### config.mk
export PLATFORM = asap7
export DESIGN_NAME = perm_unload
export DESIGN_NICKNAME = d
export VERILOG_FILES = /design/src/rtl/perm_pkg.sv /design/src/rtl/perm_skid2.sv /design/src/rtl/perm_unload.sv
export SDC_FILE = /design/constraint.sdc
export NUM_CORES = 1
export LEC_CHECK = 0
export ABC_CLOCK_PERIOD_IN_PS = 310
export BUFFER_PORTS_ARGS = -buffer_cell BUFx4_ASAP7_75t_R
export CAP_MARGIN = 20
export CORE_UTILIZATION = 32
export CORNER = TC
export DETAILED_ROUTE_END_ITERATION = 6
export PLACE_DENSITY = 0.55
export SYNTH_ARGS = -nofsm -noshare
export SYNTH_HDL_FRONTEND = slang
export SYNTH_HIERARCHICAL = 1
export SYNTH_MINIMUM_KEEP_SIZE = 0
export SYNTH_SLANG_ARGS = --single-unit
### constraint.sdc
# times in ps, capacitances in fF
create_clock -name clk -period 310 [get_ports clk]
set_clock_uncertainty 15 [all_clocks]
set_input_delay 62 -clock clk [delete_from_list [all_inputs] [get_ports clk]]
set_output_delay 62 -clock clk [all_outputs]
set_load 1 [all_outputs]
### src/rtl/perm_pkg.sv
// Shared constants, lane indexing helpers and the unload state encoding for the permutation block.
package perm_pkg;

  localparam int LANE_W    = 64;
  localparam int NUM_LANES = 25;
  localparam int DIM       = 5;
  localparam int XY_W      = 3;
  localparam int IDX_W     = 5;

  localparam logic [XY_W-1:0] X_MAX = XY_W'(DIM - 1);

  typedef enum logic [1:0] {
    IDLE,
    ISSUE,
    DRAIN,
    DONE
  } unload_state_t;

  // Canonical Keccak lane index i = x + 5*y
  function automatic logic [IDX_W-1:0] lane_index(input logic [XY_W-1:0] x, input logic [XY_W-1:0] y);
    return IDX_W'(x) + IDX_W'(DIM) * IDX_W'(y);
  endfunction

  // Lanes streamed per unload; the rate count is clamped to a legal 1..25
  function automatic int emit_lanes(input bit rate_en, input int rate);
    if (!rate_en) return NUM_LANES;
    if (rate < 1) return 1;
    if (rate > NUM_LANES) return NUM_LANES;
    return rate;
  endfunction

endpackage

### src/rtl/perm_skid2.sv
// Generic 2-entry valid/stall buffer with registered head outputs.
// The writer must never push into a full buffer; the caller's credit logic guarantees that.
module perm_skid2 #(
  parameter int W = 65
) (
  input  logic         clk,
  input  logic         rst,
  input  logic         in_valid,
  input  logic [W-1:0] in_data,
  output logic         out_valid,
  output logic [W-1:0] out_data,
  input  logic         out_stall,
  output logic [1:0]   count
);

  logic         head_valid_reg;
  logic         tail_valid_reg;
  logic [W-1:0] head_reg;
  logic [W-1:0] tail_reg;
  logic         pop;

  assign pop = head_valid_reg && !out_stall;

  always_ff @(posedge clk) begin
    if (rst) begin
      head_valid_reg <= 1'b0;
      tail_valid_reg <= 1'b0;
      head_reg       <= '0;
      tail_reg       <= '0;
    end else if (pop) begin
      if (tail_valid_reg) begin
        head_reg       <= tail_reg;
        tail_valid_reg <= in_valid;
        if (in_valid) tail_reg <= in_data;
      end else begin
        head_valid_reg <= in_valid;
        if (in_valid) head_reg <= in_data;
      end
    end else if (in_valid) begin
      if (!head_valid_reg) begin
        head_reg       <= in_data;
        head_valid_reg <= 1'b1;
      end else begin
        tail_reg       <= in_data;
        tail_valid_reg <= 1'b1;
      end
    end
  end

  assign out_valid = head_valid_reg;
  assign out_data  = head_reg;
  assign count     = {1'b0, head_valid_reg} + {1'b0, tail_valid_reg};

endmodule

### src/rtl/perm_unload.sv
// Streams the final Keccak state out of the state memory in canonical lane order.
// Define PERM_UNLOAD_RATE_EN to emit only the first RATE_LANES lanes (rate squeeze).
module perm_unload #(
  parameter int LANE_W     = 64,
  parameter int RATE_LANES = 17
) (
  input  logic              clk,
  input  logic              rst,
  input  logic              start,
  output logic              busy,
  output logic              done,
  output logic [2:0]        mrx,
  output logic [2:0]        mry,
  input  logic [LANE_W-1:0] mrd,
  output logic              pushout,
  input  logic              stopout,
  output logic              firstout,
  output logic [LANE_W-1:0] dout
);

  import perm_pkg::*;

`ifdef PERM_UNLOAD_RATE_EN
  localparam bit RATE_EN = 1'b1;
`else
  localparam bit RATE_EN = 1'b0;
`endif

  localparam int EMIT = emit_lanes(RATE_EN, RATE_LANES);
  localparam logic [IDX_W-1:0] LAST_IDX = IDX_W'(EMIT - 1);

  unload_state_t     state_reg, state_next;
  logic [XY_W-1:0]   x_reg, y_reg;
  logic              inflight_reg;
  logic              first_inflight_reg;
  logic              issue, is_last, pop, drained;
  logic [1:0]        occ;
  logic              buf_valid;
  logic [LANE_W:0]   buf_data;

  assign pop     = buf_valid && !stopout;
  assign is_last = (lane_index(x_reg, y_reg) == LAST_IDX);

  // Credit: at most two lanes held or in flight once this cycle's pop is accounted for
  assign issue   = (state_reg == ISSUE) &&
                   (({1'b0, occ} + {2'b0, inflight_reg}) <= (3'd1 + {2'b0, pop}));
  assign drained = !inflight_reg && (occ == {1'b0, pop});

  always_ff @(posedge clk) begin
    if (rst) state_reg <= IDLE;
    else     state_reg <= state_next;
  end

  always_comb begin
    state_next = state_reg;
    case (state_reg)
      IDLE:    if (start) state_next = ISSUE;
      ISSUE:   if (issue && is_last) state_next = DRAIN;
      DRAIN:   if (drained) state_next = DONE;
      DONE:    state_next = IDLE;
      default: state_next = IDLE;
    endcase
  end

  always_comb begin
    busy = 1'b0;
    done = 1'b0;
    case (state_reg)
      ISSUE, DRAIN: busy = 1'b1;
      DONE:         done = 1'b1;
      default:      ;
    endcase
  end

  always_ff @(posedge clk) begin
    if (rst) begin
      x_reg              <= '0;
      y_reg              <= '0;
      inflight_reg       <= 1'b0;
      first_inflight_reg <= 1'b0;
    end else begin
      inflight_reg       <= issue;
      first_inflight_reg <= issue && (x_reg == '0) && (y_reg == '0);
      if (issue) begin
        if (is_last) begin
          x_reg <= '0;
          y_reg <= '0;
        end else if (x_reg == X_MAX) begin
          x_reg <= '0;
          y_reg <= y_reg + 1'b1;
        end else begin
          x_reg <= x_reg + 1'b1;
        end
      end
    end
  end

  perm_skid2 #(
    .W(LANE_W + 1)
  ) u_skid (
    .clk      (clk),
    .rst      (rst),
    .in_valid (inflight_reg),
    .in_data  ({first_inflight_reg, mrd}),
    .out_valid(buf_valid),
    .out_data (buf_data),
    .out_stall(stopout),
    .count    (occ)
  );

  assign mrx      = x_reg;
  assign mry      = y_reg;
  assign pushout  = buf_valid;
  assign firstout = buf_data[LANE_W];
  assign dout     = buf_data[LANE_W-1:0];

endmodule

==> metrics.md, run 1 <==
| Metric | Value |
|---|---|
| Leakage power | ~120 nW |
| Kind of critical path | flip-flop to primary output |
| Diodes inserted | 0 |
| DR iter-0 viols | roughly 160 |
| Buf/Inv on CP | 2 |
| Final ANT Viol Nets | 0 |
| TritonCTS clock tree | built |
| P&R area growth vs syn | 30.1% |
| Nets | about 930 |
| Final Non-Filler Cells | about 1000 |
| Clock latency on the worst-skew pair | approximately 84 ps |
| Core Util, Final | about 42% |
| Fmax achieved | 3.31 GHz |
| Worst Setup End Kind | primary output |
| DRC viols | 0 |
| Die Y | 18.7 um |
| Drt wl/cell | 2.11 um |
| Tmin final | 302 ps |
| Worst-path clk slew | 19 ps |
| Synth unique cells | 37 |
| Fill count | 1366 |
| Tot Pwr | 1.27 mW |
| Core footprint | between 200 and 300 um2 |
| Slowest-stage cell, CP | DFFHQNx1 |
| Max FO, Critical Path | 5 |
| Share of flip-flops with an asynchronous set or reset | 0% |
| Commonest non-fill, non-tap cells in the layout | BUFx4 (142), DFFHQNx1 (141), NAND2x1 (134) |
| Worst hold path type | input port to flip-flop |
| Crit path arrival time | 225 ps |
| RSZ-0062 raised after global routing | yes |
| Std cell rows | between 60 and 70 |
| Die area | 350 um2 |
| Mapped Cells | ~670 |
| Ys Warns | 33 |
| Yosys reg bits | approximately 140 |
| Largest stage delay on the critical path | between 50 and 60 ps |
| Via count | 6825 |
| Status | complete, no violations |
| Final Max Slew Viols | 0 |
| Post-Syn Nets | between 700 and 800 |
| Total Routed Length | 2.11 mm |
| First-pass detailed-route iteration total | 4 |
| Synth top area cells | DFFHQNx1 (46%), NAND2x1 (13%), OA211x2 (8.7%), AO32x1 (8.6%), AO21x1 (6.6%) |
| RePlAce Congestion | between 0.5 and 0.6 |
| Clock sinks | between 100 and 150 |
| Final WS setup | 7.76 ps |
| Fraction of layout cells with a size suffix above 1 | between 40% and 50% |
| Commonest non-fill, non-tap cell in the layout | BUFx4 |
| Slew HR | 62.0% |
| Max Cap Viol | 0 |
| Cell taking the most area after synthesis | DFFHQNx1 |
| Setup tns final | 0 ps |
| Worst hold slack | 17.7 ps |
| GRT Util Overall | just over 7% |
| # IOs | approximately 140 |
| Critical Path Start Type | flip-flop |
| Critical Path, Cell by Cell | BUFx3 > XOR2x2 > BUFx4 |
| H-Tree Level Count | 4 |
| Largest net degree at the start of global routing | 66 |
| Final period util | 97.5% |
| Port Buf Inserts | roughly 140 |
| Req. time, crit path | around 230 ps |
| Inst Count DP | approximately 900 |
| Final setup viols | 0 |
| Cell family with most CP delay | flip-flops |
| Initial Utilization | 32.5% |
| Post-CTS Resized | 0 |
| Chip width | around 19 um |
| Design area | about 120 um2 |
| Syn Area/Cell | 0.134 um2 |
| Total CTS buffers | 17 |
| Worst slack, placed | ~12 ps |
| Vias per Instance | a little under 7 |
| Final HPWL DP | between 1 and 1.5 mm |
| Number of global-route vias before repair | roughly 6300 |
| Clock Tree Root | BUFx4 |
| First-pass GRT wire length | roughly 3.2 mm |
| Register area share after synthesis | 46.3% |
| Maximum vdd drop | roughly 3.9 mV |
| Post-synth top flop | DFFHQNx1 |
| Clock buffer depth | 2 |
| GRT overflow | 0 |
| P per Cell Area | 10900 mW/mm2 |
| Slew @ Worst Pin | roughly 120 ps |
| Final hold violation count | 0 |
| Cell area after synthesis | ~89 um2 |
| Placed Area | 105 um2 |
| Post-synth top area share | 46.3% |
==> Yosys cell counts (all sizes together), types with 2 or more instances <==
| library cell | number |
|---|---|
| OA211 | 67 |
| AO21 | 67 |
| AND4 | 3 |
| AND3 | 2 |
| NAND2 | 134 |
| AO32 | 66 |
| AND2 | 3 |
| OA21 | 11 |
| INV | 84 |
| OR4 | 5 |
| NOR2 | 7 |
| XOR2 | 2 |
| DFFHQN | 142 |
| XNOR2 | 2 |
| BUF | 58 |
| OR3 | 5 |
==> per-layer routing <==
layer | vias to the layer above | track usage (%) | wire [um]
M5 | 0 | 2.77 | 89
M6 | 0 | 0 | 0
M7 | - | 0 | 0
M2 | 3671 | 17.7 | 936
M3 | 335 | 13.3 | 958
M4 | 100 | 1.95 | 127
M1 | 2719 | - | -
==> area by class of cell <==
cell class | count | area, um2 | area share (%)
Multi-Input combinational cell | 384 | 38.9 | 33.4
Sequential cell | 142 | 41.4 | 35.6
Timing Repair Buffer | 237 | 22.5 | 19.3
Tap cell | 122 | 3.56 | 3.06
Clock inverter | 13 | 2.46 | 2.12
Inverter | 84 | 3.73 | 3.21
Clock buffer | 19 | 3.78 | 3.25
==> worst reg2reg max path: cells and delay by family, from the launching register on <==
kind / cells / stage delay [ps]
xor+xnor: 1 / 29
buf+inv: 2 / 39
compound gates: 2 / 75
simple gates: 1 / 64
flops: 1 / 60
==> where the power goes <==
part	switching (mW)	internal [mW]	total, mW	leakage, nW
Combinational	0.0566	0.0791	0.136	79.1
Sequential	0.00703	0.566	0.573	31.3
Clock	0.272	0.286	0.558	7.86
==> path summary, 6_finish.rpt <==
check	end	slack, ps	cells after the start	startpoint
min reg2reg	first_inflight_reg$_SDFF_PP0_	47	1	mry[2]$_SDFFE_PP0P_
max	busy	8	3	state_reg[0]$_SDFFE_PP0P_
min	u_skid/tail_reg[41]$_SDFFE_PP0P_	18	3	mrd[41]
max reg2reg	mrx[0]$_SDFFE_PP0P_	21	6	u_skid/out_valid$_SDFFE_PP0P_
==> repair_timing <==
| item | CTS | global route |
|---|---|---|
| endpoints found under the setup margin | 0 | 2 |
| hold endpoints to repair | 43 | 25 |
| hold buffers | 42 | 25 |
| setup buffers | 0 | 5 |
==> logic make-up (layout without fill, tap and decap cells) <==
| group | after synthesis | in the layout | synth area share [%] |
|---|---|---|---|
| xor gates and xnor gates | 4 | 4 | 0.734 |
| DFF | 142 | 142 | 46.3 |
| buffers and inverters | 142 | 353 | 10.2 |
| and+or+nand+nor | 162 | 162 | 16.3 |
| AOI/OAI and AO/OA | 218 | 218 | 26.4 |
Note: power is estimated with default switching activity, not from simulation.
==> run 2: changes to the inputs <==
Settings changed: ABC_CLOCK_PERIOD_IN_PS 310 to 350, BUFFER_PORTS_ARGS -buffer_cell BUFx4_ASAP7_75t_R to -buffer_cell BUFx2_ASAP7_75t_R, PLACE_DENSITY 0.55 to 0.53.
Clock period 310 ps to 350 ps, I/O delays scaled along.
==> run 2 against run 1 <==
  * Global-route usage decreased by 0.20 points
  * Combinational power fell by 28%
  * Flip-flop and latch count did not move
  * Worst setup slack improved by 34 ps
  * Design area fell by 6.9%
  * Hold slack worse by 13 ps
  * Clock-buffer cell count rose by 5
  * Final cell count is 4.3% lower
  * Largest cell class unchanged
  * Die area stayed put
  * First-iteration DRC count is 29% lower
  * Via count is 3.2% lower
  * Highest routed layer unchanged
  * Critical path type unchanged
==> metrics.md, run 2 (synthesized netlist as in run 1, its figures left out) <==
| Metric | Value |
|---|---|
| TritonCTS clock tree | built |
| Final setup viols | 0 (unchanged) |
| Final ANT Viol Nets | 0 (unchanged) |
| Worst-path clk slew | 16 ps (-3 ps) |
| Total CTS buffers | 17 (unchanged) |
| RSZ-0062 raised after global routing | no |
| Logic gate share of total power | 8.6% (-2.1 points) |
| Worst R2R Setup Slack | 53 ps (+32 ps) |
| Reg2reg start | inflight_reg$_SDFF_PP0_ |
| Commonest non-fill, non-tap cell in the layout | BUFx2 |
| RePlAce Congestion | 0.511 (+0.27%) |
| Fill count | 1333 (-2.4%) |
| Final period util | approximately 88% |
| Seq pwr share | 44.9% (-0.3 points) |
| Fmax achieved | roughly 3.2 GHz |
| Kind of critical path | flip-flop to primary output |
| Req. time, crit path | 265 ps (+32 ps) |
| Clock Tree Root | BUFx4 |
| Crit path arrival time | 223 ps (-2 ps) |
| DRC viols | 0 (unchanged) |
| R2R Path End | u_skid/tail_reg[12]$_SDFFE_PP0P_ |
| Slew HR | 46.6% (-15 points) |
| Clock latency on the worst-skew pair | 84 ps (about the same) |
| Worst hold path type | input port to flip-flop |
| Reg2Reg Depth | 6 (unchanged) |
| First-pass detailed-route iteration total | 4 (unchanged) |
| Chip width | 18.7 um (unchanged) |
| Die area | 350 um2 (unchanged) |
| Diodes inserted | 0 (unchanged) |
| Slew @ Worst Pin | 171 ps (+49.1 ps) |
| Commonest non-fill, non-tap cells in the layout | BUFx2 (182), DFFHQNx1 (142), NAND2x1 (134) |
| Multi-input logic area | 38.9 um2 (unchanged) |
| DR iter-0 viols | 114 (-29%) |
| Fraction of layout cells with a size suffix above 1 | 38.4% (-3.1 points) |
| Net Sw Power | 0.263 mW (-22%) |
| Core footprint | 275 um2 (unchanged) |
| Vias per Instance | 6.90 (+1.1%) |
| Port Buf Inserts | 141 (unchanged) |
| Number of global-route vias before repair | 6127 (-2.9%) |
| Clock sinks | 142 (unchanged) |
| Max FO, Critical Path | 7 (+2) |
| Initial Utilization | 32.5% (unchanged) |
| WHS Endpoint | u_skid/tail_reg[60]$_SDFFE_PP0P_ |
| Setup tns final | 0 ps (unchanged) |
| Leakage power | 103 nW (-13%) |
| Largest net degree at the start of global routing | 69 (+4.5%) |
| H-Tree Level Count | 4 (unchanged) |
| Final WS setup | 42.1 ps (+34.3 ps) |
| Critical Path Start Type | flip-flop |
| Final hold violation count | 0 (unchanged) |
| Clock buffer depth | 2 (unchanged) |
| Nets | 891 (-4.6%) |
| Tmin final | about 310 ps |
| Worst hold slack | 5.07 ps (-12.6 ps) |
| Maximum vdd drop | 4.20 mV (+8.1%) |
| HP Start | mrd[60] |
| Die Y | 18.7 um (unchanged) |
| Tot Pwr | 1.13 mW (-11%) |
| # IOs | 142 (unchanged) |
| Drt wl/cell | 2.13 um (+0.83%) |
| Final Max Slew Viols | 0 (unchanged) |
| Worst slack, placed | 61.4 ps (+49.1 ps) |
| Status | complete, no violations |
| GRT overflow | 0 (unchanged) |
| GRT Util Overall | 7.05% (-0.20 points) |
| Final HPWL DP | 1.23 mm (-5.2%) |
| Hold path depth | 2 (-1) |
| Std cell rows | 61 (unchanged) |
| P per Cell Area | 10500 mW/mm2 (-3.9%) |
| Total Routed Length | 2.04 mm (-3.5%) |
| Post-CTS Setup Bufs | 0 (unchanged) |
| Sw Ratio | 23.2% (-3.4 points) |
| Worst Setup End Kind | primary output |
| Via count | 6606 (-3.2%) |
| Register area | 41.4 um2 (about the same) |
| P_int | 0.871 mW (-6.5%) |
| Max Cap Viol | 0 (unchanged) |
| P&R area growth vs syn | 21.1% |
| Clock network power share | 46.5% (+2.4 points) |
| First-pass GRT wire length | 3.13 mm (-2.9%) |
[run 2: layer usage]
layer | wire length, um | vias to the layer above | GRT usage, %
M7 | 0 | - | 0
M6 | 0 | 0 | 0
M5 | 67 | 0 | 2.07
M4 | 176 | 80 | 2.77
M3 | 886 | 351 | 12.6
M2 | 907 | 3543 | 17.3
M1 | - | 2632 | -
[run 2: cell type report]
type                    instances  area share, %
flip-flops and latches        142           38.2
multi-input cells             384           35.9
repair buffers                194           13.5
clock buffers                  24           4.74
inverters                      84           3.45
well taps                     122           3.29
clock inverters                 8          0.862
[run 2: critical path, cell delays in order, from the launching register on]
cell and delay [ps]:
DFFHQNx1 77, XOR2x2 44, BUFx2 18
[run 2: power by group through the flow]
stage	Clock [mW]	Sequential (mW)	Combinational (mW)
5_1_grt	0.550	0.509	0.104
6_report	0.527	0.509	0.0975
3_3_place_gp	0	0.525	0.0908
4_1_cts	0.534	0.509	0.0912
3_5_place_dp	0	0.525	0.0907
2_1_floorplan	0	0.524	0.0594
[run 2: stage by stage]
stage               cells  util, %  instance area, um2
detailed placement    886     36.1                99.3
CTS                   919     38.4                 105
finish                958     39.4                 108
global route          958     39.4                 108
global placement      886     36.1                99.3
floorplan             668        -                89.4
[run 2: how the worst max path moves through the flow]
stage / from / to / slack [ps]
after floorplan: u_skid/tail_valid_reg$_SDFFE_PP0P_ / first_inflight_reg$_SDFF_PP0_ / 22
after global placement: stopout / u_skid/out_data[19]$_SDFFE_PP0P_ / 63
after detailed placement: u_skid/out_valid$_SDFFE_PP0P_ / u_skid/out_data[22]$_SDFFE_PP0P_ / 61
after CTS: state_reg[1]$_SDFFE_PP0P_ / busy / 37
after global routing: state_reg[1]$_SDFFE_PP0P_ / busy / 29
final: state_reg[1]$_SDFFE_PP0P_ / busy / 42
[run 2: timing repair]
| item | CTS | global route |
|---|---|---|
| gates resized for setup | 0 | 0 |
| hold buffers | 1 | 39 |
| endpoints found under the hold margin | 3 | 39 |
==> run 3: changes to the inputs <==
Settings changed: CAP_MARGIN 20 to default, MAX_ROUTING_LAYER from default to M5.
==> run 3 against run 2 <==
  * First-iteration DRC count grew 96%
  * Register-to-register slack worse by 20 ps
  * Combinational power shrank 2%
  * Clock-buffer cell count down 3
  * Maximum frequency decreased by 3.0%
  * Sequential share of layout area up 0.15 points
  * Flip-flop and latch count unchanged
  * Worst setup slack lost 9.5 ps
  * Routed wire length decreased by 1.3%
  * Final cell count down 0.94%
  * Highest routed layer unchanged
==> metrics.md, run 3 (synthesized netlist as in run 1, its figures left out) <==
| Metric | Value |
|---|---|
| Clock latency on the worst-skew pair | 84 ps (about the same) |
| Worst hold slack | 4.63 ps (-0.439 ps) |
| Chip width | 18.7 um (unchanged) |
| Via count | 6559 (-0.71%) |
| Commonest non-fill, non-tap cell in the layout | BUFx2 |
| Max Cap Viol | 0 (unchanged) |
| DR iter-0 viols | 224 (+96%) |
| Kind of critical path | flip-flop to flip-flop |
| Vias per Instance | 6.91 (+0.23%) |
| Req. time, crit path | 412 ps (+147 ps) |
| Maximum vdd drop | 3.69 mV (-12%) |
| TritonCTS clock tree | built |
| Core footprint | 275 um2 (unchanged) |
| Number of global-route vias before repair | 6062 (-1.1%) |
| Final period util | 90.7% (+2.7 points) |
| Diodes inserted | 0 (unchanged) |
| Largest net degree at the start of global routing | 71 (+2.9%) |
| Worst-path clk slew | 17 ps (about the same) |
| Fmax achieved | 3.15 GHz (-3.0%) |
| First-pass detailed-route iteration total | 4 (unchanged) |
| Die Y | 18.7 um (unchanged) |
| Final setup viols | 0 (unchanged) |
| Max FO, Critical Path | 7 (unchanged) |
| Slew HR | 36.8% (-9.8 points) |
| Initial Utilization | 32.5% (unchanged) |
| Worst Setup End Kind | flip-flop |
| Tot Pwr | 1.13 mW (-0.20%) |
| Slew @ Worst Pin | 202 ps (+31.5 ps) |
| Die area | 350 um2 (unchanged) |
| # IOs | 142 (unchanged) |
| Inst Count DP | 887 (+0.11%) |
| Final hold violation count | 0 (unchanged) |
| Design area | 108 um2 (-0.40%) |
| Final WS setup | 32.6 ps (-9.46 ps) |
| Multi-input logic area | 38.9 um2 (unchanged) |
| Critical Path, Cell by Cell | INVx1 > INVx1 > OA211x2 > OR4x2 > XNOR2x1 > OA211x2 |
| Status | complete, no violations |
| P per Cell Area | 10500 mW/mm2 (+0.21%) |
| Final ANT Viol Nets | 0 (unchanged) |
| Total CTS buffers | 17 (unchanged) |
| Commonest non-fill, non-tap cells in the layout | BUFx2 (172), DFFHQNx1 (142), NAND2x1 (134) |
| Slowest-stage cell, CP | DFFHQNx1 |
| Final HPWL DP | 1.24 mm (+1.1%) |
| Worst hold path type | input port to flip-flop |
| DRC viols | 0 (unchanged) |
| Final Max Slew Viols | 0 (unchanged) |
| Largest stage delay on the critical path | 78 ps (about the same) |
| RePlAce Congestion | 0.541 (+5.9%) |
| H-Tree Level Count | 4 (unchanged) |
| Fill count | 1360 (+2.0%) |
| Std cell rows | 61 (unchanged) |
| Tmin final | 317 ps (+9.46 ps) |
| Clock buffer depth | 2 (unchanged) |
| Drt wl/cell | 2.12 um (-0.34%) |
| Leakage power | 103 nW (-0.65%) |
| Post-CTS Resized | 0 (unchanged) |
| Fraction of layout cells with a size suffix above 1 | 37.7% (-0.67 points) |
| Final Non-Filler Cells | 949 (-0.94%) |
| Clock sinks | 142 (unchanged) |
| Cell family with most CP delay | flip-flops |
| Clock Tree Root | BUFx4 |
| Reg2reg start | u_skid/out_valid$_SDFFE_PP0P_ |
| Worst slack, placed | 37.8 ps (-23.6 ps) |
| Critical Path Start Type | flip-flop |
| Buf/Inv on CP | 2 (+1) |
| GRT Util Overall | 9.06% (+2.0 points) |
| RSZ-0062 raised after global routing | no |
| Total Routed Length | 2.01 mm (-1.3%) |
| Register area | 41.4 um2 (unchanged) |
| Placed Area | 99.4 um2 (about the same) |
| Worst setup path start | u_skid/out_valid$_SDFFE_PP0P_ |
| Setup tns final | 0 ps (unchanged) |
| GRT overflow | 0 (unchanged) |
| Core Util, Final | 39.2% (-0.16 points) |
| HP Start | mrd[8] |
| P&R area growth vs syn | 20.6% |
| Crit path arrival time | 379 ps (+156 ps) |
| First-pass GRT wire length | 3.11 mm (-0.67%) |
| Port Buf Inserts | 141 (unchanged) |
| Nets | 882 (-1.0%) |
==> run 3: layer usage <==
| metal | track usage (%) | share of wire, % | wire length (um) |
|---|---|---|---|
| M6 | - | 0 | 0 |
| M5 | 2.02 | 3.6 | 72 |
| M4 | 2.54 | 8.1 | 162 |
| M2 | 17.1 | 44 | 888 |
| M3 | 12.6 | 44 | 889 |
| M7 | - | 0 | 0 |
==> run 3: path summary, 6_finish.rpt <==
check                                                       end  slack [ps]  cells past startpoint
worst max-delay path                        mrx[0]$_SDFFE_PP0P_          33                      6
worst min-delay path            u_skid/tail_reg[8]$_SDFFE_PP0P_           5                      2
worst max register to register              mrx[0]$_SDFFE_PP0P_          33                      6
worst min register to register    first_inflight_reg$_SDFF_PP0_          45                      1
==> run 3: where the power goes <==
group	internal (mW)	switching (mW)
sequential	0.502	0.00650
combinational	0.0487	0.0472
clock	0.306	0.221
==> run 3: cell type report <==
cell class,instances,share of cell area (%)
multi-input combinational,384,36.1
tap,122,3.30
clock buffer,21,4.41
clock inverter,11,1.41
sequential,142,38.4
timing repair buffer,185,13.0
inverter,84,3.46
==> run 3: timing repair <==
item,in CTS,in global routing
endpoints found under the hold margin,3,29
hold buffers,1,29
setup buffers,0,0
endpoints found under the setup margin,0,0
